--- src/rtl/lif_spike_logger_pkg.sv ---
// -----------------------------------------------------------------------------
// lif_spike_logger_pkg
// Defaults shared by the spike logger and the LIF neuron top:
//   LIF_TS_WIDTH          default timestamp / FIFO entry width
//   LIF_CNT_WIDTH         default saturating spike counter width
//   LIF_SPIKE_FIFO_DEPTH  number of buffered timestamps
// Also defines the FIFO operation encoding and a saturating-increment helper.
// -----------------------------------------------------------------------------
package lif_spike_logger_pkg;

  localparam int LIF_TS_WIDTH         = 8;
  localparam int LIF_CNT_WIDTH        = 8;
  localparam int LIF_SPIKE_FIFO_DEPTH = 4;

  // {push, pop} as seen by the FIFO after qualification
  typedef enum logic [1:0] {
    FIFO_OP_IDLE = 2'b00,
    FIFO_OP_POP  = 2'b01,
    FIFO_OP_PUSH = 2'b10,
    FIFO_OP_BOTH = 2'b11
  } fifo_op_e;

  // Returns 1 when a counter value is all ones (its saturation point).
  function automatic logic is_all_ones(input logic [31:0] value, input int width);
    logic [31:0] mask;
    mask = (width >= 32) ? 32'hFFFF_FFFF : ((32'd1 << width) - 32'd1);
    return (value & mask) == mask;
  endfunction

endpackage

--- src/rtl/lif_spike_logger_fifo.sv ---
// -----------------------------------------------------------------------------
// lif_spike_logger_fifo
// Synchronous first-word-fall-through FIFO holding spike timestamps.
// Ports:
//   clk, rst_n (sync, active-low), clr (sync soft clear)
//   push / wdata : write request and data
//   pop          : consumer takes rdata this cycle
//   rdata        : oldest entry, 0 while empty
//   level        : occupied entries 0..DEPTH
//   full, empty  : status flags
// A push while full is only honoured together with a pop; a pop while empty is
// ignored, so the caller cannot corrupt the pointers.
// -----------------------------------------------------------------------------
module lif_spike_logger_fifo
  import lif_spike_logger_pkg::*;
#(
  parameter int W     = LIF_TS_WIDTH,
  parameter int DEPTH = LIF_SPIKE_FIFO_DEPTH
) (
  input  logic                       clk,
  input  logic                       rst_n,
  input  logic                       clr,
  input  logic                       push,
  input  logic [W-1:0]               wdata,
  input  logic                       pop,
  output logic [W-1:0]               rdata,
  output logic [$clog2(DEPTH):0]     level,
  output logic                       full,
  output logic                       empty
);

  localparam int AW = $clog2(DEPTH);
  localparam int LW = AW + 1;

  logic [W-1:0]  r_mem [DEPTH];
  logic [AW-1:0] r_wr_ptr;
  logic [AW-1:0] r_rd_ptr;
  logic [LW-1:0] r_level;

  logic     w_push_ok;
  logic     w_pop_ok;
  fifo_op_e w_op;

  assign full  = (r_level == LW'(DEPTH));
  assign empty = (r_level == '0);

  assign w_pop_ok  = pop & ~empty & rst_n & ~clr;
  assign w_push_ok = push & (~full | w_pop_ok) & rst_n & ~clr;
  assign w_op      = fifo_op_e'({w_push_ok, w_pop_ok});

  // Storage carries no reset; emptiness is tracked by r_level alone.
  always_ff @(posedge clk) begin
    if (w_push_ok) begin
      r_mem[r_wr_ptr] <= wdata;
    end
  end

  always_ff @(posedge clk) begin
    if (!rst_n || clr) begin
      r_wr_ptr <= '0;
      r_rd_ptr <= '0;
      r_level  <= '0;
    end else begin
      case (w_op)
        FIFO_OP_PUSH: begin
          r_wr_ptr <= r_wr_ptr + AW'(1);
          r_level  <= r_level + LW'(1);
        end
        FIFO_OP_POP: begin
          r_rd_ptr <= r_rd_ptr + AW'(1);
          r_level  <= r_level - LW'(1);
        end
        FIFO_OP_BOTH: begin
          r_wr_ptr <= r_wr_ptr + AW'(1);
          r_rd_ptr <= r_rd_ptr + AW'(1);
        end
        default: ;
      endcase
    end
  end

  assign rdata = empty ? '0 : r_mem[r_rd_ptr];
  assign level = r_level;

endmodule

--- src/rtl/lif_spike_logger.sv ---
// -----------------------------------------------------------------------------
// lif_spike_logger
// Timestamps spike pulses from the LIF neuron and buffers them for the host.
// Ports:
//   clk, rst_n      clock, synchronous active-low reset
//   en              logging enable (gates timestamp advance and capture)
//   clr             synchronous soft clear of all state
//   spike_in        one-cycle spike pulse (every high cycle is a spike)
//   rd_ready        consumer accepts rd_data this cycle
//   rd_valid        FIFO non-empty
//   rd_data         oldest buffered timestamp (first-word-fall-through)
//   fifo_level      occupied entries, 0..DEPTH
//   overflow        sticky: a spike was dropped because the FIFO was full
//   spike_count     saturating count of captured spikes (dropped ones too)
// -----------------------------------------------------------------------------
module lif_spike_logger
  import lif_spike_logger_pkg::*;
#(
  parameter int TS_WIDTH  = LIF_TS_WIDTH,
  parameter int DEPTH     = LIF_SPIKE_FIFO_DEPTH,
  parameter int CNT_WIDTH = LIF_CNT_WIDTH
) (
  input  logic                       clk,
  input  logic                       rst_n,
  input  logic                       en,
  input  logic                       clr,
  input  logic                       spike_in,
  input  logic                       rd_ready,
  output logic                       rd_valid,
  output logic [TS_WIDTH-1:0]        rd_data,
  output logic [$clog2(DEPTH):0]     fifo_level,
  output logic                       overflow,
  output logic [CNT_WIDTH-1:0]       spike_count
);

  logic [TS_WIDTH-1:0]  r_ts;
  logic                 r_overflow;
  logic [CNT_WIDTH-1:0] r_spike_count;

  logic w_capture;
  logic w_pop;
  logic w_push;
  logic w_drop;
  logic w_full;
  logic w_empty;

  // clr wins over a same-cycle spike or pop
  assign w_capture = en & spike_in & ~clr;
  assign w_pop     = ~w_empty & rd_ready & ~clr;
  // A full FIFO still accepts the spike when the head leaves in the same cycle
  assign w_push    = w_capture & (~w_full | w_pop);
  assign w_drop    = w_capture & w_full & ~w_pop;

  lif_spike_logger_fifo #(
    .W     (TS_WIDTH),
    .DEPTH (DEPTH)
  ) u_fifo (
    .clk   (clk),
    .rst_n (rst_n),
    .clr   (clr),
    .push  (w_push),
    .wdata (r_ts),
    .pop   (w_pop),
    .rdata (rd_data),
    .level (fifo_level),
    .full  (w_full),
    .empty (w_empty)
  );

  always_ff @(posedge clk) begin
    if (!rst_n || clr) begin
      r_ts          <= '0;
      r_overflow    <= 1'b0;
      r_spike_count <= '0;
    end else begin
      if (en) begin
        r_ts <= r_ts + TS_WIDTH'(1);
      end
      if (w_drop) begin
        r_overflow <= 1'b1;
      end
      if (w_capture && !is_all_ones(32'(r_spike_count), CNT_WIDTH)) begin
        r_spike_count <= r_spike_count + CNT_WIDTH'(1);
      end
    end
  end

  assign rd_valid    = ~w_empty;
  assign overflow    = r_overflow;
  assign spike_count = r_spike_count;

endmodule

--- config.mk ---
export PLATFORM = ihp-sg13g2
export DESIGN_NAME = lif_spike_logger
export DESIGN_NICKNAME = d
export VERILOG_FILES = /design/src/rtl/lif_spike_logger_pkg.sv /design/src/rtl/lif_spike_logger_fifo.sv /design/src/rtl/lif_spike_logger.sv
export SDC_FILE = /design/constraint.sdc
export NUM_CORES = 1
export LEC_CHECK = 0
export BUFFER_PORTS_ARGS = -buffer_cell sg13g2_buf_4
export CAP_MARGIN = 20
export CORE_UTILIZATION = 40
export CTS_CLUSTER_DIAMETER = 80
export DETAILED_ROUTE_END_ITERATION = 8
export PLACE_DENSITY_LB_ADDON = 0.05
export SKIP_LAST_GASP = 1
export SLEW_MARGIN = 20
export SYNTH_ARGS = -nofsm -noshare
export SYNTH_HDL_FRONTEND = slang
export SYNTH_HIERARCHICAL = 1
export SYNTH_SLANG_ARGS = --single-unit
--- constraint.sdc ---
create_clock -name clk -period 4.02 [get_ports clk]
set_input_delay 0.201 -clock clk [delete_from_list [all_inputs] [get_ports clk]]
set_output_delay 0.201 -clock clk [all_outputs]
set_load 0.05 [all_outputs]
==> flow_metrics.env, run 1 <==
export IMPL_hold_class="input pin to register"
export IMPL_cp_num_buf_inv=0
export IMPL_crit_path_start_kind="register"
export IMPL_startpoint="u_fifo/level[2]$_SDFFE_PP0P_"
export IMPL_grt_pass1_wl_um=12700
export IMPL_dieArea_um2=21800
export IMPL_cts_setup_buffers=0
export IMPL_portBuffers=26
export IMPL_max_freq_ghz=0.495
export IMPL_holdBufCountCts=0
export IMPL_worstSetupEndpointType="register"
export IMPL_synthCells=240
export IMPL_vdd_drop_max_mv=1.67
export IMPL_cts_sinks=58
export IMPL_core_area_um2=12300
export IMPL_crit_path_top_delay_cell="nand3_1"
export IMPL_period_minus_slack_ps=2020
export IMPL_power_density_nw_per_um2=205
export IMPL_rows=29
export IMPL_seq_area_um2=2840
export IMPL_dp_cells=320
export IMPL_grt_antenna_before_repair=0
export IMPL_cp_max_fo=8
export IMPL_clkSlewWorstSetupHoldPaths_ps=30
export IMPL_violations="max-fanout violations"
export IMPL_grt_total_usage_pct=5.47
export IMPL_area_growth_syn_to_layout_pct=23.0
export IMPL_ios=27
export IMPL_drc=0
export IMPL_fin_cells=343
export IMPL_diodes=0
export IMPL_regToRegSetupSlack_ps=2000
export IMPL_fin_area_um2=6250
export IMPL_num_tap_cells=0
export IMPL_critPathArrivalTime_ps=2230
export IMPL_drive_gt1_share_pct=14.3
export IMPL_netlist_area_um2=5080
export IMPL_final_nets=345
export IMPL_hpwl_um=5610
export IMPL_avgSynthCellArea_um2=21.2
export IMPL_htreeDepth=4
export IMPL_finClkSkew_ps=3.12
export IMPL_hold_viol=0
export IMPL_finalSetupTns_ps=0
export IMPL_placed_area_um2=5830
export IMPL_fin_ws_ps=2000
export IMPL_ys_warn_count=4
export IMPL_outcome="finished with violations"
export IMPL_wl_per_cell_um=23.0
export IMPL_die_h_um=148
export IMPL_ys_ff_latch=58
export IMPL_critical_path_max_stage_delay_ps=530
export IMPL_yosysSeqAreaShare_pct=55.9
export IMPL_crit_type="register to register"
export IMPL_crit_chain="nor3_1, nor2_1, a21oi_1, nor2_1, nand2_1, a21oi_1, nand3_1, mux2_1"
export IMPL_ant_nets=0
export IMPL_grt_max_degree=17
export IMPL_timing_rr_start="u_fifo/level[2]$_SDFFE_PP0P_"
export IMPL_finalPower_uw=1280
export IMPL_ctsResizeCount=0
export IMPL_gr_total_overflow=0
export IMPL_numCtsBuffers=17
export IMPL_max_slew_worst_pin_slew_ps=599
export IMPL_final_setup_viol_count=0
export IMPL_wirelength_um=7880
export IMPL_insertion_delay_ps=330
export IMPL_slew_headroom_pct=76.1
export IMPL_required_ps=4230
export IMPL_gp_congestion=0.486
export IMPL_final_max_slew_violation_count=0
export IMPL_fp_dieW_um=148
export IMPL_dr_pass1_iters=4
export IMPL_drv_fanout=1
export IMPL_min_period_over_period_pct=50.2
export IMPL_nFillCells=691
export IMPL_synth_cell_type_count=30
export IMPL_root_buffer="buf_4"
export IMPL_power_leakage_uw=0.412
export IMPL_viasPerCell=5.45
export IMPL_clockBufferDepth=2
export IMPL_drt_iter0_drc=134
export IMPL_drv_cap=0
export IMPL_grt_pass1_vias=2038
export IMPL_multi_input_area_um2=2080
export IMPL_grt_setup_unrepaired="no"
export IMPL_via_count=1871
export IMPL_tritoncts="done"
export IMPL_critical_path_top_delay_family="simple AND/OR/NAND/NOR gates"
export IMPL_dp_slack_ps=1920
export IMPL_hp_start="en"
export IMPL_start_util_pct=41.3
cells by family after synthesis:
logic type                share of synthesized area (%)
other                                             0.286
xor gates and xnor gates                           3.71
DFF                                                55.9
and+or+nand+nor                                    16.3
AOI/OAI and AO/OA                                  3.39
muxes                                              17.4
buffers and inverters                              3.00
state kept, by name (all words and copies together), names as in the netlist, named ones only:
| signal | flops |
|---|---|
| overflow | 1 |
| r_ts | 8 |
| spike_count | 8 |
| u_fifo/level | 3 |
| u_fifo/r_mem | 32 |
| u_fifo/r_rd_ptr | 2 |
| u_fifo/r_wr_ptr | 2 |
placed cells by master, fill, tap and decap left out, drive strengths merged:
cell type  instances
dfrbpq            58
tiehi             58
buf               51
mux2              32
nor2              27
nor2b             17
inv               16
a21oi             11
xor2               9
o21ai              8
mux4               8
nor3               7
nand3              6
nand2              5
nand2b             5
and2               4
nand3b             4
xnor2              4
nand4              4
nor4               3
and4               2
and3               1
or2                1
or4                1
or3                1
area by class of cell:
cell class,count,area share (%)
clock buffers,17,6.27
clock inverters,6,0.522
inverters,10,0.871
multi-input cells,160,33.2
flip-flops and latches,58,45.4
tie cells,58,6.73
repair buffers,34,6.96
stage by stage:
| step | utilization [%] | hold slack, ps |
|---|---|---|
| floorplan | - | 299 |
| global placement | 47.3 | 295 |
| detailed placement | 47.3 | 295 |
| CTS | 50.8 | 70.6 |
| global route | 50.8 | 63.2 |
| finish | 50.8 | 82.5 |
cells in the mapped netlist (all sizes together):
cell	number	area, um^2
nor2	27	196
and4	2	29.0
a21oi	11	99.8
nand2b	5	50.8
o21ai	8	72.6
nor3	7	70.8
xnor2	4	58.1
inv	10	54.4
buf	10	98.0
dfrbpq	58	2840
tiehi	2	14.5
and2	4	36.3
or2	1	9.07
or3	1	14.5
xor2	9	131
nor4	3	54.4
mux2	32	581
nand2	5	36.3
nand3	6	54.4
nand4	4	43.5
or4	1	16.3
mux4	8	305
nand3b	4	50.8
and3	1	12.7
nor2b	17	154
per-layer routing:
metal	wire length (um)	global-route usage, %
Metal2	3960	13.0
Metal3	3770	9.32
Metal4	150	0
Metal5	0	0
worst paths after layout:
path                                        to  depth (start not counted)
hold / removal            r_ts[0]$_SDFFE_PP0P_                          3
setup reg to reg  u_fifo/r_mem[1][3]$_DFFE_PP_                          8
setup / recovery  u_fifo/r_mem[1][3]$_DFFE_PP_                          8
hold reg to reg          overflow$_SDFFE_PP0P_                          2
worst min-delay path, delay by kind of cell:
family                    cells  cell delay, ps
xor gates and xnor gates      1              80
buffers and inverters         1              70
and+or+nand+nor               1              30
power by group:
part           switching [uW]  internal, uW
registers                1.70           784
clock network             169           304
logic                    14.2          8.71
Power figures use the tool's default switching activity.
==> inputs of run 2 (changes only) <==
- ABC_AREA: unset -> 1
- clock period: 4.02 -> 2.05 ns (I/O delays scaled with it)
==> run 2 against run 1 <==
Net effect: the run still ends with max-fanout violations unresolved; count of clock-buffer cells in the layout unchanged; synthesized cell count grew 43%; worst hold slack lost 33 ps; via count up 21%; highest routed layer unchanged; sequential share of layout area shrank 1.3 points; critical path type unchanged; die area increased by 2.0%; critical path depth grew 5.
==> flow_metrics.env, run 2 <==
export IMPL_drt_iter0_drc=112
export IMPL_worstSetupEndpointType="register"
export IMPL_max_slew_worst_pin_slew_ps=358
export IMPL_avgSynthCellArea_um2=15.2
export IMPL_critPathArrivalTime_ps=1910
export IMPL_die_h_um=149
export IMPL_synthCells=343
export IMPL_drc=0
export IMPL_critical_path_max_stage_delay_ps=210
export IMPL_gp_congestion=0.516
export IMPL_finalSetupTns_ps=0
export IMPL_drv_cap=0
export IMPL_required_ps=2250
export IMPL_root_buffer="buf_4"
export IMPL_metal2_length_um=4220
export IMPL_netlist_area_leader_share_pct=54.5
export IMPL_ant_nets=0
export IMPL_netlist_area_um2=5220
export IMPL_power_leakage_uw=0.402
export IMPL_grt_setup_unrepaired="no"
export IMPL_final_cell_mix="59 x inv_1, 58 x dfrbpq_1, 58 x tiehi"
export IMPL_wl_per_cell_um=17.9
export IMPL_slew_headroom_pct=85.7
export IMPL_nFillCells=745
export IMPL_max_freq_ghz=0.583
export IMPL_grt_pass1_vias=2282
export IMPL_synth_area_leaders="dfrbpq_1 54%, o21ai_1 8.7%, nand2_1 7.9%"
export IMPL_hpwl_um=6280
export IMPL_cp_max_fo=8
export IMPL_synth_top_flop_cell="dfrbpq_1"
export IMPL_fp_dieW_um=149
export IMPL_portBuffers=26
export IMPL_htreeDepth=4
export IMPL_final_max_slew_violation_count=0
export IMPL_clkSlewWorstSetupHoldPaths_ps=30
export IMPL_wirelength_um=8130
export IMPL_wl_metal3_um=3860
export IMPL_dp_slack_ps=321
export IMPL_core_area_um2=12500
export IMPL_cts_sinks=58
export IMPL_rows=29
export IMPL_vdd_drop_max_mv=3.06
export IMPL_mostFrequentLayoutCell="inv_1"
export IMPL_synth_most_common_cell="dfrbpq_1"
export IMPL_power_density_nw_per_um2=384
export IMPL_yosysSeqAreaShare_pct=54.5
export IMPL_dr_pass1_iters=4
export IMPL_min_period_over_period_pct=83.6
export IMPL_start_util_pct=41.8
export IMPL_grt_antenna_before_repair=0
export IMPL_hold_class="input pin to register"
export IMPL_hold_viol=0
export IMPL_viasPerCell=4.97
export IMPL_num_tap_cells=0
export IMPL_diodes=0
export IMPL_largest_register_ffs=32
export IMPL_area_growth_syn_to_layout_pct=23.4
export IMPL_multi_input_area_um2=1930
export IMPL_insertion_delay_ps=330
export IMPL_crit_path_top_delay_cell="dfrbpq_1"
export IMPL_drv_fanout=1
export IMPL_ios=27
export IMPL_fin_ws_ps=336
export IMPL_tritoncts="done"
export IMPL_finClkSkew_ps=4.11
export IMPL_numCtsBuffers=17
export IMPL_synth_cell_type_count=23
export IMPL_grt_total_usage_pct=5.53
export IMPL_crit_chain="nor2_1, nand2_1, inv_1, inv_1, nand3_1, a21oi_1, nor2b_2, nor2b_2, nand2_2, nor2_2, buf_1, nand2_1, o21ai_1"
export IMPL_drive_gt1_share_pct=12.1
export IMPL_fin_cells=454
export IMPL_violations="max-fanout violations"
export IMPL_gr_total_overflow=0
export IMPL_final_nets=456
export IMPL_yosysTopAreaCell="dfrbpq_1"
export IMPL_seq_area_um2=2840
export IMPL_dieArea_um2=22300
export IMPL_top_register="u_fifo/r_mem"
export IMPL_clockBufferDepth=2
export IMPL_grt_max_degree=17
export IMPL_period_minus_slack_ps=1710
export IMPL_ys_ff_latch=58
export IMPL_crit_type="register to register"
export IMPL_ys_warn_count=4
export IMPL_final_setup_viol_count=0
export IMPL_grt_pass1_wl_um=13400
export IMPL_dp_cells=429
export IMPL_yosys_top_cells_count="58 x dfrbpq_1, 57 x nand2_1, 53 x inv_1"
export IMPL_outcome="finished with violations"
export IMPL_metal4_length_um=47
export IMPL_via_count=2258
export IMPL_crit_path_start_kind="register"
[run 2: metrics by stage]
step	hold slack (ps)	area, um^2	power (uW)	utilization, %
after global placement	282	5980	1560	47.9
after global routing	29.5	6440	2560	51.6
after detailed placement	284	5980	1560	47.9
final	49.6	6440	2470	51.6
after CTS	41.8	6440	2500	51.6
after floorplan	226	5620	1540	-
[run 2: final timing paths]
kind / from / endpoint / slack, ps / cells after the start
worst max-delay path: u_fifo/level[0]$_SDFFE_PP0P_ / u_fifo/r_mem[3][5]$_DFFE_PP_ / 340 / 13
worst min-delay path: clr / u_fifo/r_wr_ptr[0]$_SDFFE_PP0P_ / 50 / 3
worst max register to register: u_fifo/level[0]$_SDFFE_PP0P_ / u_fifo/r_mem[3][5]$_DFFE_PP_ / 340 / 13
worst min register to register: u_fifo/r_mem[2][6]$_DFFE_PP_ / u_fifo/r_mem[2][6]$_DFFE_PP_ / 290 / 2
[run 2: cell families (layout without fill, tap and decap cells)]
logic type / after synthesis / count (layout) / synth area share (%)
simple gates: 127 / 127 / 20.3
flops: 58 / 58 / 54.5
other cells: 2 / 58 / 0.278
xor+xnor: 4 / 4 / 1.11
compound gates: 86 / 86 / 15.5
buf+inv: 66 / 121 / 8.31
[run 2: cell type report]
type,count,share of cell area (%)
repair buffers,45,8.29
clock inverters,6,0.507
flip-flops and latches,58,44.1
inverters,53,4.48
multi-input cells,217,29.9
tie cells,58,6.54
clock buffers,17,6.09
[run 2: critical path: cells and delay by family, from the launching register on]
family / cells / cell delay [ps]
buffers and inverters: 3 / 320
DFF: 1 / 210
and+or+nand+nor: 8 / 880
AOI/OAI and AO/OA: 2 / 170
[run 2: where the power goes]
group          switching (uW)  internal, uW  total [uW]
clock network             331           596         927
logic                    32.1          15.2        47.3
registers                3.28          1500        1500
total                     366          2110        2470
[run 2: repair_timing]
item	in CTS	in global routing
gates resized for setup	0	0
setup buffers	0	0
endpoints found under the setup margin	0	0
hold buffers	2	0
endpoints found under the hold margin	5	0
[run 2: metal layers]
| metal | track usage (%) | up-vias | part of all wire [%] |
|---|---|---|---|
| Metal1 | - | 1304 | - |
| Metal2 | 13.0 | 944 | 52 |
| Metal3 | 9.51 | 10 | 47 |
| Metal4 | 0 | 0 | 0.58 |
| Metal5 | 0 | - | 0 |
==> inputs of run 3 (changes only) <==
- clock period: 2.05 -> 1.5 ns (I/O delays scaled with it)
==> run 3 against run 2 <==
Net effect: the run still ends with max-fanout violations unresolved; critical path type unchanged; first-iteration DRC count grew 7.1%; global-route usage grew 0.26 points; setup slack got worse by 220 ps; utilization is 3.0 points higher.
==> flow_metrics.env, run 3 (synthesized netlist as in run 2, its figures left out) <==
export IMPL_ant_nets=0
export IMPL_final_max_slew_violation_count=0
export IMPL_clkSlewWorstSetupHoldPaths_ps=30
export IMPL_start_util_pct=41.8
export IMPL_power_leakage_uw=0.385
export IMPL_final_nets=479
export IMPL_drive_gt1_share_pct=16.3
export IMPL_grt_pass1_wl_um=14300
export IMPL_gr_total_overflow=0
export IMPL_required_ps=1700
export IMPL_use_metal3_pct=9.86
export IMPL_clockBufferDepth=2
export IMPL_drc=0
export IMPL_area_growth_syn_to_layout_pct=30.4
export IMPL_period_minus_slack_ps=1380
export IMPL_wl_per_cell_um=17.7
export IMPL_final_setup_viol_count=0
export IMPL_drv_cap=0
export IMPL_finalPower_uw=3480
export IMPL_regToRegSetupSlack_ps=120
export IMPL_drv_fanout=1
export IMPL_largest_register_ffs=32
export IMPL_vdd_drop_max_mv=5.77
export IMPL_fin_worst_hold_slack_ps=36.5
export IMPL_max_freq_ghz=0.724
export IMPL_critPathArrivalTime_ps=1580
export IMPL_fin_ws_ps=118
export IMPL_grt_use_metal2_pct=13.7
export IMPL_crit_type="register to register"
export IMPL_violations="max-fanout violations"
export IMPL_insertion_delay_ps=330
export IMPL_tritoncts="done"
export IMPL_core_area_um2=12500
export IMPL_cts_sinks=58
export IMPL_fin_cells=486
export IMPL_max_slew_worst_pin_slew_ps=315
export IMPL_nFillCells=725
export IMPL_num_tap_cells=0
export IMPL_final_cell_mix="58 x tiehi, 57 x inv_1, 54 x dfrbpq_1"
export IMPL_root_buffer="buf_4"
export IMPL_worstSetupEndpointType="register"
export IMPL_hold_class="input pin to register"
export IMPL_viasPerCell=4.97
export IMPL_wirelength_um=8600
export IMPL_top_register="u_fifo/r_mem"
export IMPL_grt_antenna_before_repair=0
export IMPL_htreeDepth=4
export IMPL_portBuffers=26
export IMPL_ios=27
export IMPL_grt_busiest_layer="Metal2"
export IMPL_via_count=2416
export IMPL_rows=29
export IMPL_hold_viol=0
export IMPL_min_period_over_period_pct=92.1
export IMPL_dieArea_um2=22300
export IMPL_mostFrequentLayoutCell="tiehi"
export IMPL_outcome="finished with violations"
export IMPL_crit_path_start_kind="register"
export IMPL_power_density_nw_per_um2=511
export IMPL_drt_iter0_drc=120
export IMPL_dp_slack_ps=34.0
export IMPL_grt_max_degree=17
export IMPL_diodes=0
export IMPL_use_metal4_pct=0
export IMPL_grt_setup_unrepaired="yes"
export IMPL_fp_dieW_um=149
export IMPL_die_h_um=149
export IMPL_hpwl_um=6430
export IMPL_dr_pass1_iters=4
export IMPL_numCtsBuffers=17
export IMPL_cp_max_fo=5
export IMPL_dp_cells=438
export IMPL_grt_pass1_vias=2437
export IMPL_gp_congestion=0.498
export IMPL_grt_total_usage_pct=5.79
export IMPL_slew_headroom_pct=87.4
export IMPL_finClkSkew_ps=6.12
==> run 3: cell types whose count changed in the layout (fill, tap and decap cells not counted), sizes merged <==
cell  before  now
buf       60   92
==> run 3: worst paths after layout <==
kind | cells after the start | endpoint | from
worst max-delay path | 13 | u_fifo/r_mem[1][1]$_DFFE_PP_ | u_fifo/level[1]$_SDFFE_PP0P_
worst min register to register | 2 | u_fifo/r_mem[2][2]$_DFFE_PP_ | u_fifo/r_mem[2][2]$_DFFE_PP_
worst max register to register | 13 | u_fifo/r_mem[1][1]$_DFFE_PP_ | u_fifo/level[1]$_SDFFE_PP0P_
worst min-delay path | 3 | register | clr
==> run 3: per-stage QoR <==
step	instance area [um^2]	TNS, ps	utilization, %
after floorplan	5660	-30.7	-
after global placement	6120	0	49.1
after detailed placement	6120	0	49.1
after CTS	6650	0	53.3
after global routing	6800	-10.9	54.6
final	6800	0	54.6
==> run 3: cell type report <==
type / instances / area, um^2 / area share (%)
repair buffers: 68 / 787 / 11.6
flip-flops and latches: 58 / 2850 / 41.9
clock buffers: 26 / 457 / 6.72
multi-input cells: 217 / 1950 / 28.7
clock inverters: 6 / 32.7 / 0.480
inverters: 53 / 307 / 4.51
tie cells: 58 / 421 / 6.19
==> run 3: critical path: stages, from the launching register on <==
cell	delay (ps)
dfrbpq_2	190
nor2_2	40
nand2_2	50
inv_4	40
inv_8	20
nand3_1	100
a21oi_2	90
nor2b_2	120
nor2b_2	150
nand2_2	90
nor2_2	130
buf_2	120
nand2_1	50
o21ai_1	50
==> run 3: power by group <==
group          total (uW)  internal, uW  switching [uW]
clock                1360           881             475
sequential           2050          2050            4.02
combinational        70.9          24.1            46.8
==> run 3: per-layer routing <==
layer | vias to the layer above | wire, um | share of wire [%]
Metal1 | 1372 | - | -
Metal2 | 1014 | 4440 | 52
Metal3 | 30 | 3990 | 46
Metal4 | 0 | 171 | 2.0
Metal5 | - | 0 | 0
==> run 3: timing repair <==
action / CTS / global route
hold buffers: 2 / 0
resized for setup: 0 / 12
setup endpoints to repair: 0 / 35
setup buffers: 0 / 14
hold endpoints to repair: 8 / 0
